`src/rtl/leb128_fetch.sv`:
```
// leb128_fetch: operand-fetch stage that reads one LEB128 immediate from the
// byte-window ROM and decodes it serially at one byte per cycle.
//
// Ports:
//   clk, reset          clock and synchronous active-high reset
//   start               request strobe, sampled only in idle
//   addr                byte address of the first LEB128 byte
//   is_signed, width64  sLEB128 / uLEB128 select and 64/32-bit immediate select
//   busy, done          handshake: busy while working, done one-cycle pulse
//   value, length,      decoded immediate, bytes consumed and error code
//   error               (0 OK, 1 MEM, 2 TOO_LONG, 3 BAD_BITS, 4 NO_64B)
//   mem_addr, mem_extra ROM request (window size minus one in mem_extra)
//   mem_data, mem_error ROM window and bounds error, one cycle after request
module leb128_fetch #(
    parameter int unsigned MEM_DEPTH = 6,
    parameter int unsigned MEM_EXTRA = 4,
    parameter bit          USE_64B   = 1'b1
) (
    input  logic                          clk,
    input  logic                          reset,
    input  logic                          start,
    input  logic [MEM_DEPTH:0]            addr,
    input  logic                          is_signed,
    input  logic                          width64,
    output logic                          busy,
    output logic                          done,
    output logic [63:0]                   value,
    output logic [3:0]                    length,
    output logic [2:0]                    error,
    output logic [MEM_DEPTH:0]            mem_addr,
    output logic [MEM_EXTRA-1:0]          mem_extra,
    input  logic [(2**MEM_EXTRA)*8-1:0]   mem_data,
    input  logic                          mem_error
);

    localparam int unsigned WinW = (2**MEM_EXTRA) * 8;

    localparam logic [2:0] StIdle   = 3'd0;
    localparam logic [2:0] StFetch  = 3'd1;
    localparam logic [2:0] StWait   = 3'd2;
    localparam logic [2:0] StDecode = 3'd3;
    localparam logic [2:0] StDone   = 3'd4;

    localparam logic [2:0] ErrOk      = 3'd0;
    localparam logic [2:0] ErrMem     = 3'd1;
    localparam logic [2:0] ErrTooLong = 3'd2;
    localparam logic [2:0] ErrBadBits = 3'd3;
    localparam logic [2:0] ErrNo64b   = 3'd4;

    logic [2:0]           state_q, state_d;
    logic [MEM_DEPTH:0]   addr_q, addr_d;
    logic                 signed_q, signed_d;
    logic                 wide_q, wide_d;
    // Request rejected up front (64-bit without 64-bit support)
    logic                 rej_q, rej_d;
    logic [WinW-1:0]      win_q, win_d;
    logic [3:0]           idx_q, idx_d;
    logic [63:0]          acc_q, acc_d;
    logic [63:0]          value_q, value_d;
    logic [3:0]           length_q, length_d;
    logic [2:0]           error_q, error_d;

    logic [3:0]  maxb;
    logic [7:0]  cur;
    logic [6:0]  sh;
    logic [63:0] acc_next;
    logic        last;
    logic        bad_bits;
    logic [3:0]  len_next;
    logic [6:0]  sh_len;
    logic [63:0] sign_src;
    logic [63:0] ext_mask;
    logic [63:0] fin_val;

    // Decode datapath for the byte under the cursor
    always_comb begin
        maxb     = wide_q ? 4'd10 : 4'd5;
        cur      = win_q[8*int'(idx_q) +: 8];
        sh       = 7'(idx_q) * 7'd7;
        acc_next = acc_q | ({57'b0, cur[6:0]} << sh);
        last     = (idx_q == maxb - 4'd1);
        len_next = idx_q + 4'd1;

        if (!wide_q) begin
            bad_bits = signed_q ? (cur[6:4] != {3{cur[3]}}) : (cur[6:4] != 3'b000);
        end else begin
            bad_bits = signed_q ? !(cur[6:0] == 7'h00 || cur[6:0] == 7'h7f)
                                : (cur[6:1] != 6'b0);
        end

        // Sign-extend from bit 7*len-1; a 10-byte encoding already fills 64 bits
        sh_len   = 7'(len_next) * 7'd7;
        sign_src = acc_next >> (sh_len - 7'd1);
        ext_mask = (sh_len >= 7'd64) ? 64'b0 : ({64{1'b1}} << sh_len);
        fin_val  = acc_next;
        if (signed_q && sign_src[0]) begin
            fin_val = fin_val | ext_mask;
        end
        if (!wide_q) begin
            fin_val[63:32] = signed_q ? {32{fin_val[31]}} : 32'b0;
        end
    end

    always_comb begin
        state_d  = state_q;
        addr_d   = addr_q;
        signed_d = signed_q;
        wide_d   = wide_q;
        rej_d    = rej_q;
        win_d    = win_q;
        idx_d    = idx_q;
        acc_d    = acc_q;
        value_d  = value_q;
        length_d = length_q;
        error_d  = error_q;

        case (state_q)
            StIdle: begin
                if (start) begin
                    addr_d   = addr;
                    signed_d = is_signed;
                    wide_d   = width64;
                    rej_d    = width64 && !USE_64B;
                    idx_d    = 4'd0;
                    acc_d    = 64'b0;
                    state_d  = StFetch;
                end
            end
            StFetch: begin
                // A rejected request spends this cycle busy without touching the ROM
                if (rej_q) begin
                    value_d  = 64'b0;
                    length_d = 4'd0;
                    error_d  = ErrNo64b;
                    state_d  = StDone;
                end else begin
                    state_d = StWait;
                end
            end
            StWait: begin
                win_d = mem_data;
                if (mem_error) begin
                    value_d  = 64'b0;
                    length_d = 4'd0;
                    error_d  = ErrMem;
                    state_d  = StDone;
                end else begin
                    state_d = StDecode;
                end
            end
            StDecode: begin
                if (!cur[7] || last) begin
                    value_d  = fin_val;
                    length_d = len_next;
                    if (cur[7]) begin
                        error_d = ErrTooLong;
                    end else if (last && bad_bits) begin
                        error_d = ErrBadBits;
                    end else begin
                        error_d = ErrOk;
                    end
                    state_d = StDone;
                end else begin
                    acc_d = acc_next;
                    idx_d = len_next;
                end
            end
            StDone: begin
                state_d = StIdle;
            end
            default: begin
                state_d = StIdle;
            end
        endcase
    end

    always_ff @(posedge clk) begin
        if (reset) begin
            state_q  <= StIdle;
            addr_q   <= '0;
            signed_q <= 1'b0;
            wide_q   <= 1'b0;
            rej_q    <= 1'b0;
            win_q    <= '0;
            idx_q    <= 4'd0;
            acc_q    <= 64'b0;
            value_q  <= 64'b0;
            length_q <= 4'd0;
            error_q  <= 3'd0;
        end else begin
            state_q  <= state_d;
            addr_q   <= addr_d;
            signed_q <= signed_d;
            wide_q   <= wide_d;
            rej_q    <= rej_d;
            win_q    <= win_d;
            idx_q    <= idx_d;
            acc_q    <= acc_d;
            value_q  <= value_d;
            length_q <= length_d;
            error_q  <= error_d;
        end
    end

    always_comb begin
        busy   = (state_q == StFetch) || (state_q == StWait) || (state_q == StDecode);
        done   = (state_q == StDone);
        value  = value_q;
        length = length_q;
        error  = error_q;
        if ((state_q == StFetch || state_q == StWait) && !rej_q) begin
            mem_addr  = addr_q;
            mem_extra = wide_q ? MEM_EXTRA'(9) : MEM_EXTRA'(4);
        end else begin
            mem_addr  = '0;
            mem_extra = '0;
        end
    end

endmodule

```
`config.mk`:
```
export PLATFORM = ihp-sg13g2
export DESIGN_NAME = leb128_fetch
export DESIGN_NICKNAME = d
export VERILOG_FILES = /design/src/rtl/leb128_fetch.sv
export SDC_FILE = /design/constraint.sdc
export NUM_CORES = 1
export LEC_CHECK = 0
export ABC_AREA = 1
export ABC_CLOCK_PERIOD_IN_PS = 2900
export BUFFER_PORTS_ARGS = -buffer_cell sg13g2_buf_2
export CORE_AREA = 30 30 328 213
export DETAILED_ROUTE_END_ITERATION = 12
export DIE_AREA = 0 0 358 243
export PLACE_DENSITY_LB_ADDON = 0.2
export SKIP_CTS_REPAIR_TIMING = 1
export SLEW_MARGIN = 20
export SYNTH_ARGS = -nofsm -noshare
export SYNTH_HDL_FRONTEND = slang
export SYNTH_SLANG_ARGS = --single-unit
```
`constraint.sdc`:
```
create_clock -name clk -period 2.9 [get_ports clk]
set_input_delay 0.29 -clock clk [delete_from_list [all_inputs] [get_ports clk]]
set_output_delay 0.29 -clock clk [all_outputs]
set_load 0.01 [all_outputs]
```
==> results.json, run 1 <==
{
  "crit_fanout": 8,
  "post-route-min-period_ps": 2691,
  "cts.sink_count": 278,
  "worstPathArrival_ps": 2830,
  "diodes": 0,
  "hold_viol": 0,
  "finalNonFillerCells": 2404,
  "critPathLaunchType": "register",
  "grt_start_max_net_pins": 9,
  "synth_ff_type": "dfrbpq_1",
  "synth.most_common_cell": "a21oi_1",
  "worstSetupEndpointType": "register",
  "tap_cells": 0,
  "antenna_found_initial": 0,
  "grt_usage_pct": 10.28,
  "core.rowCount": 48,
  "synth_top_area_share_pct": 51.47,
  "io_pins": 225,
  "port_buffers": 222,
  "synth_area_leaders": "dfrbpq_1, a21oi_1, o21ai_1",
  "final_core_utilization_pct": 61.68,
  "fmax_mhz": 371.7,
  "cp_data_required_time_ps": 3040,
  "dieArea_mm2": 0.08699,
  "max_cap_viol_count": 0,
  "synth_area_mm2": 0.02646,
  "num_vias": 13970,
  "via_per_inst": 5.810,
  "drt_iter0_drc": 678,
  "htreeDepth": 3,
  "slew_viol_final": 0,
  "holdCritPathClass": "in -> reg",
  "synth_cell_type_count": 35,
  "ys_ff_latch": 278,
  "die_h_um": 243,
  "root_buffer": "buf_16",
  "dp.cells": 2350,
  "rsz0062_at_grt": "no",
  "final_nets": 2541,
  "min_period_over_period_pct": 92.78,
  "critical-path-top-delay-family": "simple AND/OR/NAND/NOR gates",
  "critPathMaxStageDelay_ps": 260,
  "slew_headroom_pct": 74.62,
  "worst_slew_pin_slew_ps": 636.3,
  "cp.buffers_inverters": 5,
  "grt_remaining_overflow": 0,
  "grt_first_pass_wirelength_mm": 103.7,
  "clk_path_buf_depth": 3,
  "setup_tns_ps": 0,
  "yosysTopAreaCell": "dfrbpq_1",
  "wl_per_cell_um": 29.15,
  "clkTransAtPathRegs_ps": 20,
  "path_class": "reg -> reg",
  "synth_warnings": 1,
  "first_pass_iters": 5,
  "grt_pass1_vias": 14410,
  "drc": 0,
  "die_w_um": 358,
  "total_power_mw": 10.05,
  "core_area_mm2": 0.05400,
  "finalSetupViolCount": 0,
  "numCtsBuffers": 44,
  "drv_fanout": 0,
  "peakVddDrop_mv": 5.425,
  "status": "finished clean",
  "cp_slowest_cell": "dfrbpq_1",
  "start_util_pct": 49.01,
  "drtAntennaViolNets": 0,
  "drive_gt1_share_pct": 17.68,
  "gp_congestion": 0.5525,
  "wirelength_mm": 70.07,
  "seq_area_frac_synth_pct": 51.47,
  "synthToLayoutAreaGrowth_pct": 25.86,
  "dpl.hpwl_mm": 57.23,
  "clkLatencyLatePin_ps": 270,
  "cts_tree": "built",
  "synth_area_per_cell_um2": 14.98,
  "skew_ps": 5.135,
  "p_per_area_mw_per_mm2": 301.9,
  "p_leak_nw": 1468,
  "cpMostUsedCell": "nand2_2",
  "fillerInstances": 2888,
  "synth_common_cells": "a21oi_1, dfrbpq_1, nand2_1",
  "syn_inst": 1767
}
worst reg2reg max path, delay by kind of cell, from the launching register on:
family / cells / stage delay [ps]
compound gates: 2 / 110
buf+inv: 5 / 720
flops: 1 / 260
simple gates: 19 / 1460
path summary, 6_finish.rpt:
kind         depth (start not counted)    endpoint           from  slack [ps]
min                                  3  win_q[121]  mem_data[121]         180
min reg2reg                          2   addr_q[1]      addr_q[1]         290
max                                 26   value[53]       idx_q[1]         210
max reg2reg                         26   value[53]       idx_q[1]         210
cells by family (layout without fill, tap and decap cells):
| logic type | count (synthesis) | in the layout | synth area share, % |
|---|---|---|---|
| AOI/OAI and AO/OA | 607 | 607 | 22.26 |
| xor gates and xnor gates | 1 | 1 | 0.05486 |
| buffers and inverters | 340 | 699 | 8.853 |
| DFF | 278 | 278 | 51.47 |
| other | 2 | 280 | 0.05486 |
| and+or+nand+nor | 539 | 539 | 17.30 |
layout by cell type, fill, tap and decap left out, drive strengths merged, types with 78 or more instances in the layout:
master	instances
a21oi	334
a22oi	83
buf	497
dfrbpq	278
inv	202
nand2	267
nand3	78
nor2	111
o21ai	172
tiehi	278
metal layers:
metal   vias up  track usage, %  routed length (µm)
Metal1     7121               -                   -
Metal2     6388           21.90               32120
Metal3      428           19.05               35260
Metal4       31          0.1619                2212
Metal5        -          0.1999                 486
layout make-up:
type                       count  area (µm²)  share of cell area (%)
multi-input combinational   1147       10490                   31.50
timing repair buffer         448        3798                   11.40
sequential                   278       13620                   40.90
tie                          280        2032                   6.102
clock inverter                 1       7.258                 0.02179
clock buffer                  49        2223                   6.674
inverter                     201        1134                   3.405
through the flow:
step	area (µm²)	worst slack, ps	hold WS [ps]
after floorplan	28480	863.2	269.3
after global placement	31030	104.3	281.4
after detailed placement	31030	-23.85	284.4
after CTS	33260	-37.21	136.5
after global routing	33300	1.135	138.8
final	33300	209.3	184.2
power breakdown:
part | switching (mW) | total [mW] | internal [mW]
clock network | 1.22 | 3.68 | 2.46
logic | 0.504 | 0.758 | 0.254
registers | 0.0927 | 5.61 | 5.52
total | 1.82 | 10.1 | 8.23
sequential cells by signal (all words and copies together) (netlist names):
name and cells:
acc_q 64, addr_q 7, error 2, idx_q 4, length 4, signed_q 1, state_q 3, value 64
wide_q 1, win_q 128
Note: power is estimated with default switching activity, not from simulation.
==> run 2: changes to the inputs <==
--- a/config.mk
+++ b/config.mk
@@ -7,10 +7,11 @@
 export LEC_CHECK = 0
 export ABC_AREA = 1
 export ABC_CLOCK_PERIOD_IN_PS = 2900
-export BUFFER_PORTS_ARGS = -buffer_cell sg13g2_buf_2
+export CAP_MARGIN = 40
 export CORE_AREA = 30 30 328 213
 export DETAILED_ROUTE_END_ITERATION = 12
 export DIE_AREA = 0 0 358 243
+export DONT_BUFFER_PORTS = 1
 export PLACE_DENSITY_LB_ADDON = 0.2
 export SKIP_CTS_REPAIR_TIMING = 1
 export SLEW_MARGIN = 20
==> results.json, run 2 (same netlist as run 1, synthesis figures left out) <==
{
  "internal_power_mw": 8.165,
  "finalWorstSetupSlack_ps": 237.1,
  "min_period_over_period_pct": 91.82,
  "cpMostUsedCell": "nand2_2",
  "hold_viol": 0,
  "cp_slowest_cell": "dfrbpq_2",
  "dp.cells": 2117,
  "drc": 0,
  "post-route-min-period_ps": 2663,
  "max_cap_viol_count": 0,
  "path_class": "reg -> reg",
  "gp_congestion": 0.5485,
  "core.rowCount": 48,
  "fin_area_mm2": 0.03117,
  "wl_per_cell_um": 31.27,
  "final_core_utilization_pct": 57.72,
  "drv_fanout": 0,
  "first_pass_iters": 5,
  "grt_pass1_vias": 13320,
  "worstSetupEndpointType": "register",
  "p_sw_mw": 1.769,
  "slew_headroom_pct": 82.70,
  "status": "finished clean",
  "final_common_cell": "a21oi_1",
  "synthToLayoutAreaGrowth_pct": 17.78,
  "dieArea_mm2": 0.08699,
  "io_pins": 225,
  "peakVddDrop_mv": 16.34,
  "skew_ps": 8.264,
  "setup_tns_ps": 0,
  "numCtsBuffers": 44,
  "layout_common_cells": "a21oi_1, tiehi, dfrbpq_1",
  "cp.buffers_inverters": 5,
  "p_per_area_mw_per_mm2": 318.8,
  "min_path_cells": 1,
  "root_buffer": "buf_16",
  "worstReg2RegEnd": "value[53]",
  "clk_path_buf_depth": 3,
  "sequentialPowerShare_pct": 56.4,
  "clkLatencyLatePin_ps": 270,
  "cts.sink_count": 278,
  "tap_cells": 0,
  "start_util_pct": 49.01,
  "grt_usage_pct": 9.985,
  "worst_slew_pin_slew_ps": 433.9,
  "fillerInstances": 2992,
  "dpl.hpwl_mm": 54.69,
  "clkPwrFrac_pct": 37.0,
  "via_per_inst": 5.956,
  "crit_fanout": 8,
  "r2r-start": "idx_q[0]",
  "diodes": 0,
  "grt_first_pass_wirelength_mm": 99.77,
  "finalNonFillerCells": 2169,
  "final_nets": 2306,
  "largest_reg_flops": 128,
  "place_area_mm2": 0.02890,
  "slew_viol_final": 0,
  "finalSetupViolCount": 0,
  "holdCritPathClass": "in -> reg",
  "critPathMaxStageDelay_ps": 250,
  "worstHoldStart": "reset",
  "ff2ff_setup_slack_ps": 240,
  "swShare_pct": 17.80,
  "drive_gt1_share_pct": 9.497,
  "min_to": "value[32]",
  "cp_data_required_time_ps": 3050,
  "reg2regPathDepth": 26,
  "rsz0062_at_grt": "no",
  "fmax_mhz": 375.5,
  "grt_remaining_overflow": 0,
  "num_vias": 12920,
  "combPwrFrac_pct": 6.5,
  "p_leak_nw": 1568,
  "critical-path-top-delay-family": "simple AND/OR/NAND/NOR gates",
  "grt_start_max_net_pins": 127,
  "antenna_found_initial": 0,
  "wirelength_mm": 67.83,
  "port_buffers": 0,
  "worstPathArrival_ps": 2810,
  "regMostFlops": "win_q",
  "preCtsSetupSlack_ps": 139.9,
  "drt_iter0_drc": 735,
  "wl_metal2_mm": 31.30,
  "fin_hold_ws_ps": 86.94,
  "htreeDepth": 3,
  "die_w_um": 358,
  "drtAntennaViolNets": 0,
  "total_power_mw": 9.936,
  "die_h_um": 243,
  "dr_wl_metal4_mm": 1.617,
  "clkTransAtPathRegs_ps": 30,
  "core_area_mm2": 0.05400,
  "cts_tree": "built",
  "critPathLaunchType": "register",
  "wl_metal3_mm": 34.72
}
[run 2: worst max-delay path by stage]
stage | startpoint | end | slack [ps] | depth (start not counted)
after detailed placement | idx_q[0] | value[63] | 140 | 14
after global placement | idx_q[0] | value[52] | 210 | 14
final | idx_q[0] | value[53] | 240 | 26
after floorplan | idx_q[3] | value[49] | 860 | 26
after global routing | idx_q[1] | value[46] | 30 | 25
after CTS | idx_q[0] | value[50] | 130 | 26
[run 2: cell type report]
type	count	area, µm²	area share [%]
clock inverter	1	7.258	0.02329
multi-input combinational	1147	10500	33.68
inverter	201	1134	3.639
clock buffer	49	2223	7.132
sequential	278	13620	43.71
tie	280	2032	6.520
timing repair buffer	213	1651	5.298
[run 2: layer usage]
metal / vias up / part of all wire (%) / track usage (%)
Metal1: 6659 / - / -
Metal2: 5938 / 46 / 21.67
Metal3: 299 / 51 / 18.46
Metal4: 23 / 2.4 / 0.06870
Metal5: - / 0.29 / 0
[run 2: power by group through the flow]
stage	clock network [mW]	logic (mW)	registers, mW
after global routing	3.82	0.726	5.62
final	3.68	0.649	5.61
after CTS	3.69	0.634	5.61
after detailed placement	0	0.628	5.65
after global placement	0	0.613	5.64
after floorplan	0	0.446	5.61
==> run 3: changes to the inputs <==
--- a/config.mk
+++ b/config.mk
@@ -6,7 +6,7 @@
 export NUM_CORES = 1
 export LEC_CHECK = 0
 export ABC_AREA = 1
-export ABC_CLOCK_PERIOD_IN_PS = 2900
+export ABC_CLOCK_PERIOD_IN_PS = 3400
 export CAP_MARGIN = 40
 export CORE_AREA = 30 30 328 213
 export DETAILED_ROUTE_END_ITERATION = 12
==> constraint.sdc (replaced) <==
create_clock -name clk -period 3.4 [get_ports clk]
set_input_delay 0.34 -clock clk [delete_from_list [all_inputs] [get_ports clk]]
set_output_delay 0.34 -clock clk [all_outputs]
set_load 0.01 [all_outputs]
==> results.json, run 3 (same netlist as run 1, synthesis figures left out) <==
{
  "status": "finished clean",
  "num_vias": 12730,
  "core.rowCount": 48,
  "slew_headroom_pct": 74.70,
  "drt_iter0_drc": 685,
  "first_pass_iters": 5,
  "grt_usage_pct": 9.928,
  "tap_cells": 0,
  "min_period_over_period_pct": 90.36,
  "top_layer": "Metal5",
  "total_power_mw": 8.446,
  "cp.buffers_inverters": 5,
  "dpl.hpwl_mm": 54.51,
  "diodes": 0,
  "fillerInstances": 3010,
  "drive_gt1_share_pct": 8.598,
  "preCtsSetupSlack_ps": 298.2,
  "start_util_pct": 49.01,
  "cp_slowest_cell": "nor2_1",
  "p_leak_nw": 1583,
  "multi_input_area_mm2": 0.01049,
  "grt_remaining_overflow": 0,
  "holdCritPathClass": "in -> reg",
  "via_per_inst": 5.950,
  "critPathLaunchType": "register",
  "die_w_um": 358,
  "dieArea_mm2": 0.08699,
  "layout_common_cells": "a21oi_1, dfrbpq_1, tiehi",
  "post-route-min-period_ps": 3072,
  "peakVddDrop_mv": 5.375,
  "finalSetupViolCount": 0,
  "root_buffer": "buf_16",
  "p_per_area_mw_per_mm2": 273.8,
  "final_nets": 2277,
  "internal_power_mw": 6.953,
  "critical_path.cell_chain": "nor2_2 > buf_1 > buf_1 > a22oi_1 > a21oi_1 > or4_1 > nand2_1 > inv_1 > nor2_1 > buf_1 > buf_1 > nand2_1 > a21oi_1",
  "wl_per_cell_um": 31.50,
  "wirelength_mm": 67.41,
  "critPathMaxStageDelay_ps": 360,
  "wl_metal3_mm": 34.86,
  "final_common_cell": "a21oi_1",
  "combPwrFrac_pct": 6.4,
  "crit_fanout": 8,
  "grt_start_max_net_pins": 127,
  "grt_first_pass_wirelength_mm": 99.47,
  "antenna_found_initial": 0,
  "rsz0062_at_grt": "no",
  "wl_metal2_mm": 30.89,
  "hold_viol": 0,
  "die_h_um": 243,
  "clkPwrFrac_pct": 37.0,
  "drv_fanout": 0,
  "clkLatencyLatePin_ps": 270,
  "regArea_mm2": 0.01362,
  "clk_path_buf_depth": 3,
  "finalWorstSetupSlack_ps": 327.8,
  "max_cap_viol_count": 0,
  "numCtsBuffers": 44,
  "clkTransAtPathRegs_ps": 20,
  "cts.sink_count": 278,
  "skew_ps": 8.994,
  "worstSetupEndpointType": "register",
  "cts_tree": "built",
  "gp_congestion": 0.5563,
  "sequentialPowerShare_pct": 56.7,
  "largest_reg_flops": 128,
  "core_area_mm2": 0.05400,
  "grt_pass1_vias": 13500,
  "io_pins": 225,
  "drtAntennaViolNets": 0,
  "slew_viol_final": 0,
  "synthToLayoutAreaGrowth_pct": 16.58,
  "swShare_pct": 17.65,
  "drc": 0,
  "path_class": "reg -> reg",
  "dr_wl_metal4_mm": 1.637,
  "cp_data_required_time_ps": 3540,
  "htreeDepth": 3,
  "regMostFlops": "win_q",
  "p_sw_mw": 1.491,
  "critical-path-top-delay-family": "simple AND/OR/NAND/NOR gates",
  "worst_slew_pin_slew_ps": 634.4,
  "worstPathArrival_ps": 3210,
  "setup_tns_ps": 0,
  "fmax_mhz": 325.5,
  "port_buffers": 0,
  "cpMostUsedCell": "buf_1"
}
-- run 3: changes by cell type in the layout (fill, tap and decap cells not counted), sizes merged --
cell,delta
buf,-29
-- run 3: layer usage --
layer / global-route usage (%) / vias to the layer above
Metal1: - / 6599
Metal2: 20.97 / 5902
Metal3: 18.71 / 229
Metal4: 0.1914 / 4
Metal5: 0 / -
-- run 3: layout make-up --
type	count	share of cell area, %
multi-input cells	1147	33.99
repair buffers	184	4.370
inverters	201	3.676
flip-flops and latches	278	44.15
tie cells	280	6.587
clock inverters	1	0.02353
clock buffers	49	7.205
-- run 3: worst paths after layout --
| check | start | cells past startpoint | endpoint | slack, ps |
|---|---|---|---|---|
| setup / recovery | idx_q[0] | 13 | value[57] | 330 |
| hold / removal | reset | 1 | value[38] | 140 |
| setup reg to reg | idx_q[0] | 13 | value[57] | 330 |
| hold reg to reg | addr_q[1] | 2 | addr_q[1] | 290 |
-- run 3: stage by stage --
step                area, µm²  hold WS (ps)  util (%)  std cells
floorplan               28480         269.3         -       2045
global placement        28620         279.0     53.00       2090
detailed placement      28620         289.2     53.00       2090
CTS                     30850         128.6     57.13       2140
global route            30850         121.8     57.13       2140
finish                  30850         140.9     57.13       2140
-- run 3: power groups by stage --
stage	clock network, mW	registers (mW)	logic, mW
6_report	3.12	4.78	0.538
5_1_grt	3.25	4.80	0.605
4_1_cts	3.14	4.78	0.526
3_5_place_dp	0	4.82	0.523
3_3_place_gp	0	4.82	0.512
2_1_floorplan	0	4.79	0.381
